## config.mk

```make
export PLATFORM = ihp-sg13g2
export DESIGN_NAME = shape_reader
export DESIGN_NICKNAME = d
export VERILOG_FILES = /design/src/rtl/shape_reader.sv
export SDC_FILE = /design/constraint.sdc
export NUM_CORES = 1
export LEC_CHECK = 0
export ABC_AREA = 1
export BUFFER_PORTS_ARGS = -buffer_cell sg13g2_buf_1
export CORE_ASPECT_RATIO = 1.75
export CORE_UTILIZATION = 33
export DETAILED_ROUTE_END_ITERATION = 7
export SYNTH_ARGS = -nofsm -noshare
export SYNTH_HDL_FRONTEND = slang
export SYNTH_SLANG_ARGS = --single-unit
```

## constraint.sdc

```tcl
create_clock -name clock -period 3.9 [get_ports clock]
set_input_delay 0.195 -clock clock [delete_from_list [all_inputs] [get_ports clock]]
set_output_delay 0.195 -clock clock [all_outputs]
set_load 0.02 [all_outputs]
```

## src/rtl/shape_reader.sv

```systemverilog
// Debounces the exported shape word, commits it at frame boundaries and answers per-cell queries.
// Queries: 2-cycle fixed latency, one per cycle, no backpressure.
module shape_reader #(
    parameter int STABLE_CYCLES = 4,
    parameter int GRID_COLS     = 10,
    parameter int GRID_ROWS     = 20
) (
    input  logic        clock,
    input  logic        reset,
    input  logic [31:0] shape_in,
    input  logic        frame_start,
    input  logic        query_valid,
    input  logic [3:0]  query_col,
    input  logic [4:0]  query_row,
    output logic        pix_valid,
    output logic        pix_hit,
    output logic [2:0]  pix_color,
    output logic        shape_changed,
    output logic [7:0]  update_count
);

    localparam logic [3:0] CNT_LAST = 4'(STABLE_CYCLES - 1);
    localparam logic [4:0] COL_LIM  = 5'(GRID_COLS);
    localparam logic [5:0] ROW_LIM  = 6'(GRID_ROWS);

    typedef enum logic {IDLE, SETTLE} state_t;

    state_t      state;
    logic [31:0] sample_r;
    logic [31:0] candidate;
    logic [31:0] pending;
    logic [31:0] active;
    logic [3:0]  cnt;

    logic        s1_valid;
    logic        s1_in_grid;
    logic        s1_shape_vld;
    logic [5:0]  s1_dx;
    logic [5:0]  s1_dy;
    logic [15:0] s1_mask;
    logic [2:0]  s1_color;

    logic        in_box;
    logic        hit;

    always_ff @(posedge clock or posedge reset) begin
        if (reset) begin
            sample_r <= '0;
        end else begin
            sample_r <= shape_in;
        end
    end

    // A sample equal to pending while settling is still a candidate; it completes without effect.
    always_ff @(posedge clock or posedge reset) begin
        if (reset) begin
            state     <= IDLE;
            candidate <= '0;
            pending   <= '0;
            cnt       <= '0;
        end else begin
            case (state)
                IDLE: begin
                    if (sample_r != pending) begin
                        candidate <= sample_r;
                        cnt       <= 4'd1;
                        state     <= SETTLE;
                    end
                end
                SETTLE: begin
                    if (sample_r != candidate) begin
                        candidate <= sample_r;
                        cnt       <= 4'd1;
                    end else if (cnt == CNT_LAST) begin
                        pending <= candidate;
                        state   <= IDLE;
                    end else begin
                        cnt <= cnt + 4'd1;
                    end
                end
            endcase
        end
    end

    // Commit takes pending as it stood before this edge, so a same-edge completion waits a frame.
    always_ff @(posedge clock or posedge reset) begin
        if (reset) begin
            active        <= '0;
            shape_changed <= 1'b0;
            update_count  <= '0;
        end else begin
            shape_changed <= 1'b0;
            if (frame_start) begin
                active <= pending;
                if (pending != active) begin
                    shape_changed <= 1'b1;
                    update_count  <= update_count + 8'd1;
                end
            end
        end
    end

    always_ff @(posedge clock or posedge reset) begin
        if (reset) begin
            s1_valid     <= 1'b0;
            s1_in_grid   <= 1'b0;
            s1_shape_vld <= 1'b0;
            s1_dx        <= '0;
            s1_dy        <= '0;
            s1_mask      <= '0;
            s1_color     <= '0;
        end else begin
            s1_valid     <= query_valid;
            s1_in_grid   <= ({1'b0, query_col} < COL_LIM) && ({1'b0, query_row} < ROW_LIM);
            s1_dx        <= {2'b00, query_col} - {2'b00, active[19:16]};
            s1_dy        <= {1'b0, query_row} - {1'b0, active[24:20]};
            s1_shape_vld <= active[31];
            s1_mask      <= active[15:0];
            s1_color     <= active[27:25];
        end
    end

    // Offsets outside 0..3 (including negative ones) fail the upper-bits-zero test.
    always_comb begin
        in_box = (s1_dx[5:2] == 4'd0) && (s1_dy[5:2] == 4'd0);
        hit    = s1_valid && s1_shape_vld && s1_in_grid && in_box
                 && s1_mask[{s1_dy[1:0], s1_dx[1:0]}];
    end

    always_ff @(posedge clock or posedge reset) begin
        if (reset) begin
            pix_valid <= 1'b0;
            pix_hit   <= 1'b0;
            pix_color <= '0;
        end else begin
            pix_valid <= s1_valid;
            pix_hit   <= hit;
            pix_color <= hit ? s1_color : 3'd0;
        end
    end

endmodule

```

* Word-level counts from Yosys, hierarchy flattened
Index checks and enable logic that the tools add are counted.
** Storage, ports and cells
- Register bits after elaboration :: 180
- Input port bits :: 45
- Logic and storage cells :: 62
** Cells by class
- Add/sub/neg operators :: 4
- Order comparisons :: 3
- Equal/unequal tests :: 7
- Multiplexer cells :: 16
- Bitwise gates (word level) :: 2
- Reductions and logical operators :: 12
** Operator list (count)
- inequality test 32 bit :: 3
- two-way mux 32 bit :: 2
- case mux 32 bit (2 select lines) :: 1
- two-way mux 4 bit :: 3
- adder 8 x 1 -> 8 bit, second input constant :: 1
- logical NOT 4 bit :: 2
- case mux 4 bit (2 select lines) :: 1
- logical AND 1 bit :: 6
- two-way mux 1 bit :: 6
- AND reduction 2 bit :: 3
- subtractor 5 x 5 -> 6 bit :: 1
- < comparator 4 x 5 -> 1 bit, second input constant :: 1
- < comparator 5 bit, second input constant :: 1
- subtractor 4 x 4 -> 5 bit :: 1
- adder 4 x 1 -> 4 bit, second input constant :: 1
- binary-select mux 1 bit (select 4 bit) :: 1
- == test 4 x 2 -> 1 bit, second input constant :: 1
- < comparator 4 bit, second input constant :: 1
- two-way mux 3 bit :: 1
- inequality test 3 bit, second input constant :: 1
- AND reduction 3 bit :: 1
- inequality test 2 x 1 -> 1 bit, second input constant :: 1
- inequality test 2 bit, second input constant :: 1
- NOT 1 bit :: 2
- case mux 1 bit (2 select lines) :: 1

* Depth between registers and ports, before layout
Gate-level depths: netlist (run 1).
- Depth after elaboration :: 5
- Gate-level depth with buffers :: 14
- Gate-level depth less buffers :: 13

* Least setup slack after synthesis (run 1)
No wires, ideal clock.
- Path type :: reg2reg
- Start point :: reg candidate[28]
- End point :: reg candidate[8]
- Library setup time :: 0.118 ns
- Arrival time :: 1.014 ns
- Data required time :: 3.782 ns
- Path slack :: 2.768 ns
- Cell stages (with the launch flop) :: 13
- Buffers on the path :: 1
- Cells stage by stage :: dfrbpq_1 -> nand2b_1 -> nand2_1 -> nor2_1 -> nand2_1 -> nor2_1 -> nand3_1 -> nor2b_2 -> inv_4 -> nand2_2 -> buf_8 -> nand2_2 -> nand2_1
** On the way
- Word-level cells in the longest chain between the ends :: 3
** RTL lines
- start: declaration :: RTL line 30 : logic [31:0] candidate;
- start signal: assignment :: RTL line 65 : candidate <= sample_r;
- start signal: assignment :: RTL line 72 : candidate <= sample_r;
- inequality test 32 bit :: RTL line 71 : if (sample_r != candidate) begin
- inequality test 2 x 1 -> 1 bit (no line)
- AND reduction 2 bit (no line)
No other way between the ends.
A chain may end at the register's enable or synchronous reset.

* Final worst setup path (run 1)
- Start point :: reg sample_r[0]
- End point :: reg pending[6]
** On the way
- Word-level cells in the longest chain between the ends :: 3
** RTL lines
- start: declaration :: RTL line 29 : logic [31:0] sample_r;
- start signal: assignment :: RTL line 50 : sample_r <= shape_in;
- inequality test 32 bit :: RTL line 71
- NOT 1 bit (no line)
- AND reduction 3 bit (no line)
- end signal: assignment :: RTL line 75 : pending <= candidate;
- end: declaration :: RTL line 31 : logic [31:0] pending;
No other way between the ends.

==> summary.txt, run 1 <==
Worst setup path
  – Slowest cell on crit path: nand4_1
  – Crit path launch type: flip-flop
  – Crit path buffers/inverters: 3
  – Worst Setup Path Type: reg2reg
  – Critical path's largest stage delay: 470 ps
  – CP delay by family, top: simple AND/OR/NAND/NOR gates
  – Setup crit end kind: flip-flop
  – WP data arrival: 2140 ps
  – Cells along the critical path: inv_2 > nor2_1 > nor2_1 > nand2_1 > nor2_1 > nand2_1 > nor2_1 > nand4_1 > buf_1 > buf_1 > nor2_1 > a21oi_1
  – Cell mode on critical path: nor2_1
  – Worst-path fanout max: 8
  – Worst Path Required: 4070 ps

Power and ir drop
  – Tot Pwr: 5400 uW
  – Gate power share: 5.0%
  – Power Internal: 4510 uW
  – Lkg Pwr: 1.96 uW
  – Seq pwr share: 48.6%
  – Pwr/cell area: 278 nW/um^2
  – Clock power frac: 46.4%
  – Switching share of power: 16.5%
  – P_sw: 893 uW
  – Peak VDD IR: 5.01 mV

CTS
  – Setup bufs post-CTS: 0
  – CTS Hold Buffers Added: 33
  – TritonCTS Buffers: 49
  – H-tree depth: 5
  – CTS tree: done
  – Clock Sinks: 180
  – Clock Root Buffer: buf_16
  – CTS max path bufs: 3
  – Reg clk slew, reported paths: 20 ps
  – Worst-Skew Late Latency: 300 ps
  – Number of gates resized after cts: 0

Logic synthesis
  – Dominant register cell in the synthesized netlist: dfrbpq_1
  – Sequential element share of the synthesized area: 54.5%
  – Avg Cell Area, Syn: 16.2 um^2
  – Post-synth top cells: nand2_1, dfrbpq_1, nor2_1
  – Register bit total from synthesis: 180
  – Yosys warnings: 1
  – Syn Std Cell Area: 16200 um^2
  – Netlist cell types: 28
  – Synthesized instance count: 997
  – Cell taking the most area after synthesis: dfrbpq_1
  – Synth Net Count: 1042
  – Yosys top cell area share: 54.5%
  – Top cells by area, synth: dfrbpq_1, nand2_1, nor2_1
  – Count leader, synth: nand2_1

Worst hold path
  – Worst hold path type: in2reg

Route
  – Metal4 wire len: 4250 um
  – Metal2 Routed Length: 18600 um
  – Initial DRT Pass Iterations: 5
  – DR iter-0 viols: 486
  – Final ANT Viol Nets: 0
  – DRC viols: 0
  – DR WL/cell: 28.3 um
  – Via Count: 7196
  – Detailed Route WL: 33400 um
  – Post-DR vias/cell: 6.10
  – Max layer used: Metal5
  – Metal3 routed WL: 10500 um

Timing
  – Fin crit period: 1970 ps
  – Max-fanout violation count: 1
  – Fin. Hold Viols: 0
  – Final Skew: 11.5 ps
  – Measured slew at the worst slew-check pin: 581 ps
  – Final Max Tran Viols: 0
  – Final period util: 50.6%
  – Slew headroom: 76.8%
  – Final WS setup: 1930 ps
  – Fmax: 507 MHz
  – RSZ-0062 raised after global routing: no
  – Setup-failing EPs final: 0
  – Fin Setup TNS: 0 ps

Floorplan
  – Die Y: 328 um
  – Die W: 202 um
  – I/O pin cnt: 59
  – Die area: 66300 um^2
  – Initial Utilization: 33.3%
  – Num tapcells: 0
  – FP Rows: 77
  – Core area: 48600 um^2

Placement
  – Placement Setup Slack: 1960 ps
  – Dpl hpwl: 27200 um
  – Global placement routability congestion: 0.585
  – Placed inst area: 16600 um^2
  – IO buf count: 58

GRT
  – Pin count of the biggest net entering global routing: 17
  – Global Route Usage Sum: 6.88%
  – Vias in the first global route: 6833
  – Initial antenna violation count: 0
  – First-pass GRT wire length: 49800 um
  – Overflow left after global routing: 0

Finish
  – Fill count: 2981
  – Share of layout cells above drive strength 1: 9.75%
  – Area occupied by registers: 8820 um^2
  – Antenna cell count: 0
  – Fin area: 19400 um^2
  – Util after Layout: 40.0%
  – Area occupied by multi-input gates: 6370 um^2
  – P&R area growth vs syn: 20.2%
  – Fin nets: 1215

Run status
  – Status: finished, violations left
  – Failing checks: fanout limit

Run
  – Max_cap viols: 0
layout make-up:
class,instances,area share [%]
sequential,180,45.4
multi-input combinational,694,32.8
clock buffer,49,11.4
timing repair buffer,154,7.30
inverter,91,2.80
clock inverter,12,0.336
power groups by stage:
stage               combinational, uW  sequential, uW  clock [uW]
floorplan                         164            2660           0
global placement                  248            2640           0
detailed placement                252            2640           0
CTS                               274            2620        2540
global route                      300            2630        2620
finish                            272            2620        2510
logic make-up (layout without fill, tap and decap cells):
| family | after synthesis | count (layout) | share of synthesized area, % |
|---|---|---|---|
| buf+inv | 123 | 306 | 6.09 |
| compound gates | 89 | 89 | 5.04 |
| xor+xnor | 79 | 79 | 7.09 |
| flops | 180 | 180 | 54.5 |
| mux | 16 | 16 | 1.79 |
| simple gates | 510 | 510 | 25.5 |
placed cells by master, fill, tap and decap left out:
cell	count
nand2_1	210
o21ai_1	48
inv_2	21
dfrbpq_1	180
nand2_2	39
inv_1	80
or2_1	1
dlygate4sd3_1	33
nor2b_1	16
a221oi_1	1
nand4_1	6
buf_16	49
nor2b_2	1
and2_1	9
a22oi_1	1
buf_1	120
xor2_1	48
buf_2	1
mux2_1	16
inv_4	2
nor4_1	9
nor2_1	128
nand2b_1	13
a21oi_1	39
nor3_1	8
xnor2_1	31
nand3_1	68
nor2_2	2
flip-flops by register name (all words and copies together), names as in the netlist, 3 cells and up:
register	count
s1_dx	5
cnt	4
pix_color	3
s1_dy	6
sample_r	32
active	32
update_count	8
s1_mask	16
pending	32
candidate	32
s1_color	3
routing by layer:
layer,up-vias,global-route usage (%)
Metal5,-,0
Metal4,8,1.35
Metal3,326,7.67
Metal2,3201,20.2
Metal1,3661,-
through the flow:
step           hold slack (ps)  instances
3_3_place_gp               196       1086
6_report                  66.2       1180
3_5_place_dp               200       1086
5_1_grt                   6.94       1180
4_1_cts                   19.3       1180
2_1_floorplan              193        997
path summary, 6_finish.rpt:
kind | depth (start not counted) | slack, ps | startpoint | to
min in group asynchronous | 3 | 360 | reset | sample_r[20]
worst min-delay path | 2 | 70 | query_row[0] | s1_dy[0]
worst max-delay path | 12 | 1930 | sample_r[0] | pending[6]
worst max register to register | 12 | 1930 | sample_r[0] | pending[6]
max in group asynchronous | 7 | 2610 | reset | pix_valid
worst min register to register | 0 | 200 | s1_valid | pix_valid
No activity file was read; power rests on OpenSTA's default activity.
==> run 2, diff against run 1 <==
--- a/config.mk
+++ b/config.mk
@@ -5,7 +5,7 @@
 export SDC_FILE = /design/constraint.sdc
 export NUM_CORES = 1
 export LEC_CHECK = 0
-export ABC_AREA = 1
+export ABC_AREA = 0
 export BUFFER_PORTS_ARGS = -buffer_cell sg13g2_buf_1
 export CORE_ASPECT_RATIO = 1.75
 export CORE_UTILIZATION = 33
==> constraint.sdc (replaced) <==
create_clock -name clock -period 1.9 [get_ports clock]
set_input_delay 0.095 -clock clock [delete_from_list [all_inputs] [get_ports clock]]
set_output_delay 0.095 -clock clock [all_outputs]
set_load 0.02 [all_outputs]
==> run 2 against run 1 <==
Effect of this change:
- the run still ends with fanout limit unresolved
- routed wire length is 30% lower
- sequential power rose by 98%
- clock skew down 6.9 ps
- power increased by 71%
- first-iteration DRC count shrank 43%
- clock power grew 48%
- final cell count decreased by 37%
- critical endpoint is now pending[16]
- largest power group unchanged
==> summary.txt, run 2 <==
Timing
  – Measured slew at the worst slew-check pin: 298 ps (-284 ps)
  – Fin. Hold Viols: 0 (unchanged)
  – Fin Setup TNS: 0 ps (unchanged)
  – Max-fanout violation count: 1 (unchanged)
  – Fmax: 560 MHz (+11%)
  – Slew headroom: 88.1% (+11 points)
  – Final period util: 93.9% (+43 points)
  – Setup-failing EPs final: 0 (unchanged)
  – Final Skew: 4.62 ps (-6.90 ps)
  – Final Max Tran Viols: 0 (unchanged)
  – Fin crit period: 1780 ps (-189 ps)
  – RSZ-0062 raised after global routing: no

Logic synthesis
  – Synth Net Count: 590 (-43%)
  – Cell taking the most area after synthesis: dfrbpq_1
  – Dominant register cell in the synthesized netlist: dfrbpq_1
  – Netlist cell types: 27 (-3.6%)
  – Sequential element share of the synthesized area: 63.7% (+9.1 points)
  – Avg Cell Area, Syn: 25.4 um^2 (+57%)
  – Synthesized instance count: 545 (-45%)
  – Yosys warnings: 1 (unchanged)
  – Count leader, synth: dfrbpq_1
  – Register bit total from synthesis: 180 (unchanged)
  – Top cells by area, synth: dfrbpq_1, mux2_1, xnor2_1
  – Post-synth top cells: dfrbpq_1, mux2_1, xnor2_1
  – Yosys top cell area share: 63.7% (+9.1 points)
  – Syn Std Cell Area: 13900 um^2 (-14%)

Worst setup path
  – Slowest cell on crit path: dfrbpq_1
  – Setup crit end kind: flip-flop
  – Worst-path fanout max: 8 (unchanged)
  – Cells along the critical path: xnor2_1 > nand4_1 > nor4_2 > nand4_1 > nor2_1 > buf_2 > buf_2 > mux2_2
  – Critical path's largest stage delay: 210 ps (-260 ps)
  – Crit path launch type: flip-flop
  – Worst Path Required: 2160 ps (-1910 ps)
  – CP startpoint: sample_r[2]
  – FF-to-FF Start: sample_r[2]
  – WP data arrival: 2040 ps (-100 ps)
  – Worst Setup Path Type: reg2reg

Finish
  – Area occupied by multi-input gates: 4850 um^2 (-24%)
  – Fill count: 2442 (-18%)
  – Area occupied by registers: 8820 um^2 (unchanged)
  – Fin area: 16800 um^2 (-14%)
  – Fin nets: 781 (-36%)
  – P&R area growth vs syn: 21.3%
  – Most common cell after layout, fill and taps aside: dfrbpq_1
  – Antenna cell count: 0 (unchanged)
  – Commonest non-fill, non-tap cells in the layout: dfrbpq_1, buf_1, mux2_1
  – Share of layout cells above drive strength 1: 9.12% (-0.63 points)

CTS
  – Worst-Skew Late Latency: 380 ps (+80 ps)
  – Reg clk slew, reported paths: 30 ps (about the same)
  – CTS tree: done
  – CTS max path bufs: 3 (unchanged)
  – Clock Root Buffer: buf_8
  – TritonCTS Buffers: 49 (unchanged)
  – H-tree depth: 5 (unchanged)
  – Clock Sinks: 180 (unchanged)

Route
  – DRC viols: 0 (unchanged)
  – Detailed Route WL: 23400 um (-30%)
  – Post-DR vias/cell: 6.10 (about the same)
  – Initial DRT Pass Iterations: 4 (-1)
  – DR iter-0 viols: 275 (-43%)
  – DR WL/cell: 31.4 um (+11%)
  – Via Count: 4549 (-37%)
  – Final ANT Viol Nets: 0 (unchanged)

Power and ir drop
  – Lkg Pwr: 1.66 uW (-15%)
  – Peak VDD IR: 3.84 mV (-23%)
  – Tot Pwr: 9220 uW (+71%)
  – Pwr/cell area: 549 nW/um^2 (+97%)

Placement
  – Dpl hpwl: 18200 um (-33%)
  – IO buf count: 58 (unchanged)
  – Placed inst area: 14500 um^2 (-13%)
  – Global placement routability congestion: 0.475 (-19%)

GRT
  – Global Route Usage Sum: 5.59% (-1.3 points)
  – Overflow left after global routing: 0 (unchanged)
  – Vias in the first global route: 4761 (-30%)
  – Pin count of the biggest net entering global routing: 17 (unchanged)
  – First-pass GRT wire length: 35200 um (-29%)
  – Initial antenna violation count: 0 (unchanged)

Floorplan
  – Die area: 58100 um^2 (-12%)
  – Die W: 190 um (-6.2%)
  – I/O pin cnt: 59 (unchanged)
  – FP Rows: 71 (-7.8%)
  – Num tapcells: 0 (unchanged)
  – Die Y: 306 um (-6.7%)
  – Initial Utilization: 33.4% (+0.13 points)
  – Core area: 41500 um^2 (-15%)

Worst hold path
  – Worst hold path type: in2reg
  – HP Start: query_row[1]

Run status
  – Failing checks: fanout limit
  – Status: finished, violations left

Run
  – Max_cap viols: 0 (unchanged)
[run 2: layout make-up]
type | instances | share of cell area [%]
Inverter | 6 | 0.205
Sequential cell | 180 | 52.5
Timing Repair Buffer | 155 | 9.13
Clock buffer | 49 | 8.95
Multi-Input combinational cell | 344 | 28.8
Clock inverter | 12 | 0.389
[run 2: stage by stage]
step,setup slack [ps],instances,hold slack (ps),utilization (%)
2_1_floorplan,42.6,545,127,-
3_3_place_gp,130,642,178,35.0
6_report,116,746,30.0,40.5
3_5_place_dp,158,642,179,35.0
5_1_grt,4.94,746,19.8,40.5
4_1_cts,70.1,746,16.9,40.5
[run 2: logic make-up after synthesis]
family	count (synthesis)	synth area share (%)
xor gates and xnor gates	115	12.0
DFF	180	63.7
buffers and inverters	21	1.43
and+or+nand+nor	112	7.78
AOI/OAI and AO/OA	16	1.09
muxes	101	14.0
[run 2: metal layers]
metal | GRT usage [%] | wire length, um | up-vias | share of wire [%]
Metal1 | - | - | 2448 | -
Metal2 | 16.1 | 14000 | 2001 | 60
Metal3 | 7.08 | 8370 | 98 | 36
Metal4 | 0.259 | 1020 | 2 | 4.4
Metal5 | 0 | 14 | - | 0.060
[run 2: what timing repair did]
action                                  4_1_cts  5_1_grt
setup buffers                                 0        0
gates resized for setup                       0        1
endpoints found under the setup margin        0       16
hold buffers                                 43        0
hold endpoints to repair                     45        0
[run 2: final timing paths]
kind	to	slack, ps	depth (start not counted)
max in group asynchronous	shape_changed	1210	5
hold / removal	s1_dy[1]	30	3
setup reg to reg	pending[16]	120	8
setup / recovery	pending[16]	120	8
min in group asynchronous	sample_r[22]	170	3
hold reg to reg	pix_valid	210	0
[run 2: critical path: cells and delay by family, from the launching register on]
| kind | cells | cell delay [ps] |
|---|---|---|
| xor gates and xnor gates | 1 | 180 |
| buffers and inverters | 2 | 340 |
| DFF | 1 | 210 |
| muxes | 1 | 200 |
| and+or+nand+nor | 4 | 720 |
[run 2: where the power goes]
group,switching (uW),internal [uW]
Combinational,140,163
Clock,1200,2520
Sequential,51.6,5150
Total,1390,7830
==> run 3, diff against run 2 <==
--- a/config.mk
+++ b/config.mk
@@ -10,6 +10,8 @@
 export CORE_ASPECT_RATIO = 1.75
 export CORE_UTILIZATION = 33
 export DETAILED_ROUTE_END_ITERATION = 7
+export GPL_ROUTABILITY_DRIVEN = 0
+export PLACE_DENSITY = 0.6
 export SYNTH_ARGS = -nofsm -noshare
 export SYNTH_HDL_FRONTEND = slang
 export SYNTH_SLANG_ARGS = --single-unit
==> run 3 against run 2 <==
Effect of this change:
- the run still ends with fanout limit unresolved
- sequential share of layout area shrank 0.23 points
- worst setup slack lost 83 ps
- routed wire length grew 3.4%
- final cell count grew 0.54%
- register-to-register slack lost 80 ps
- sequential power is essentially flat
- clock skew grew 4.2 ps
- core utilization grew 0.18 points
- cell area grew 0.44%
- die area is the same
- largest cell class unchanged
- worst hold slack gained 13 ps
==> summary.txt, run 3 (synthesized netlist as in run 2, its figures left out) <==
Route
  – DR iter-0 viols: 258 (-6.2%)
  – DR WL/cell: 32.2 um (+2.8%)
  – Final ANT Viol Nets: 0 (unchanged)
  – Detailed Route WL: 24200 um (+3.4%)
  – Initial DRT Pass Iterations: 4 (unchanged)
  – Via Count: 4654 (+2.3%)
  – DRC viols: 0 (unchanged)
  – Post-DR vias/cell: 6.21 (+1.8%)

Worst setup path
  – R2R depth: 9 (+1)
  – Worst Path Required: 2150 ps (about the same)
  – CP startpoint: candidate[2]
  – Cell mode on critical path: nand4_1
  – Crit path launch type: flip-flop
  – Setup crit end kind: flip-flop
  – Critical path's largest stage delay: 220 ps (about the same)
  – Worst-path fanout max: 8 (unchanged)
  – Worst reg2reg endpoint: pending[12]
  – Worst Setup Path Type: reg2reg
  – R2R Setup Slk: 30 ps (-80 ps)
  – FF-to-FF Start: candidate[2]
  – Cells along the critical path: xnor2_1 > nand4_1 > buf_1 > nor4_2 > nand4_1 > nor2_2 > buf_2 > buf_4 > mux2_1
  – WP data arrival: 2120 ps (+80 ps)
  – Slowest cell on crit path: dfrbpq_1

Power and ir drop
  – P_sw: 1370 uW (-1.4%)
  – Power Internal: 7830 uW (about the same)
  – Gate power share: 3.3% (about the same)
  – Clock power frac: 40.2% (about the same)
  – Pwr/cell area: 545 nW/um^2 (-0.64%)
  – Peak VDD IR: 7.92 mV (+110%)
  – Lkg Pwr: 1.66 uW (-0.24%)
  – Switching share of power: 14.9% (-0.18 points)
  – Seq pwr share: 56.5% (about the same)

Placement
  – IO buf count: 58 (unchanged)
  – Inst Count DP: 640 (-0.31%)
  – Dpl hpwl: 19100 um (+4.8%)
  – Placement Setup Slack: -43.0 ps (-201 ps)

Floorplan
  – FP Rows: 71 (unchanged)
  – Die W: 190 um (unchanged)
  – Core area: 41500 um^2 (unchanged)
  – Die area: 58100 um^2 (unchanged)
  – Die Y: 306 um (unchanged)
  – Initial Utilization: 33.4% (unchanged)
  – I/O pin cnt: 59 (unchanged)
  – Num tapcells: 0 (unchanged)

Run
  – Max_cap viols: 0 (unchanged)

Finish
  – Fill count: 2433 (-0.37%)
  – P&R area growth vs syn: 21.8%
  – Antenna cell count: 0 (unchanged)
  – Share of layout cells above drive strength 1: 9.33% (+0.22 points)
  – Non-Filler Instances: 750 (+0.54%)
  – Commonest non-fill, non-tap cells in the layout: dfrbpq_1, buf_1, mux2_1
  – Fin nets: 785 (+0.51%)
  – Most common cell after layout, fill and taps aside: dfrbpq_1

CTS
  – CTS max path bufs: 3 (unchanged)
  – H-tree depth: 5 (unchanged)
  – CTS tree: done
  – Clock Root Buffer: buf_8
  – Worst-Skew Late Latency: 380 ps (about the same)
  – Reg clk slew, reported paths: 30 ps (about the same)
  – TritonCTS Buffers: 49 (unchanged)
  – Clock Sinks: 180 (unchanged)

Timing
  – Measured slew at the worst slew-check pin: 317 ps (+19.5 ps)
  – Fin crit period: 1870 ps (+82.9 ps)
  – Fmax: 536 MHz (-4.4%)
  – Final WS setup: 32.9 ps (-82.9 ps)
  – Setup-failing EPs final: 0 (unchanged)
  – Final period util: 98.3% (+4.4 points)
  – Slew headroom: 87.4% (-0.78 points)
  – Fin. Hold Viols: 0 (unchanged)
  – RSZ-0062 raised after global routing: yes
  – Max-fanout violation count: 1 (unchanged)
  – Final Skew: 8.79 ps (+4.17 ps)
  – Final Max Tran Viols: 0 (unchanged)

GRT
  – First-pass GRT wire length: 37000 um (+4.9%)
  – Pin count of the biggest net entering global routing: 17 (unchanged)
  – Overflow left after global routing: 0 (unchanged)
  – Global Route Usage Sum: 5.77% (+0.17 points)
  – Vias in the first global route: 5070 (+6.5%)
  – Initial antenna violation count: 0 (unchanged)

Run status
  – Status: finished, violations left
  – Failing checks: fanout limit

Worst hold path
  – Worst hold path type: in2async
[run 3: layout make-up]
type | instances | area [um^2] | share of cell area [%]
Multi-Input combinational cell | 344 | 4860 | 28.8
Clock buffer | 49 | 1500 | 8.91
Sequential cell | 180 | 8820 | 52.2
Clock inverter | 12 | 65.3 | 0.387
Timing Repair Buffer | 159 | 1590 | 9.44
Inverter | 6 | 34.5 | 0.204
[run 3: worst max-delay path: cells and delay by family, from the launching register on]
kind	cells	cell delay, ps
AND/OR/NAND/NOR	4	680
flip-flops	1	220
multiplexers	1	170
XOR/XNOR	1	220
buffers and inverters	3	450
[run 3: metrics by stage]
stage          TNS [ps]  total power [uW]  area, um^2  hold slack (ps)  util (%)
2_1_floorplan         0              5400       13900              127         -
3_3_place_gp       -456              5480       14500              179      35.0
3_5_place_dp       -606              5490       14500              179      35.0
4_1_cts               0              9250       16800             38.4      40.5
5_1_grt            -332              9450       16900             32.9      40.7
6_report              0              9200       16900             42.7      40.7
[run 3: metal layers]
| metal | share of wire, % | vias to the layer above | wire (um) | GRT usage, % |
|---|---|---|---|---|
| Metal5 | 0 | - | 0 | 0 |
| Metal4 | 5.6 | 0 | 1350 | 1.06 |
| Metal3 | 35 | 83 | 8530 | 7.24 |
| Metal2 | 59 | 2114 | 14300 | 15.8 |
| Metal1 | - | 2457 | - | - |
[run 3: timing repair]
action | 4_1_cts | 5_1_grt
endpoints found under the setup margin | 24 | 51
endpoints found under the hold margin | 45 | 0
setup buffers | 0 | 5
pin swaps | 2 | 5
hold buffers | 44 | 0
resized for setup | 1 | 8
[run 3: worst max-delay path by stage]
stage / endpoint
global route: pending[12]
global placement: pending[16]
finish: pending[12]
detailed placement: pending[14]
CTS: pending[12]
floorplan: active[0]
[run 3: power groups by stage]
| stage | clock (uW) | combinational (uW) | sequential, uW |
|---|---|---|---|
| final | 3700 | 304 | 5200 |
| after global routing | 3910 | 333 | 5210 |
| after CTS | 3740 | 307 | 5200 |
| after detailed placement | 0 | 249 | 5240 |
| after global placement | 0 | 245 | 5240 |
| after floorplan | 0 | 161 | 5240 |
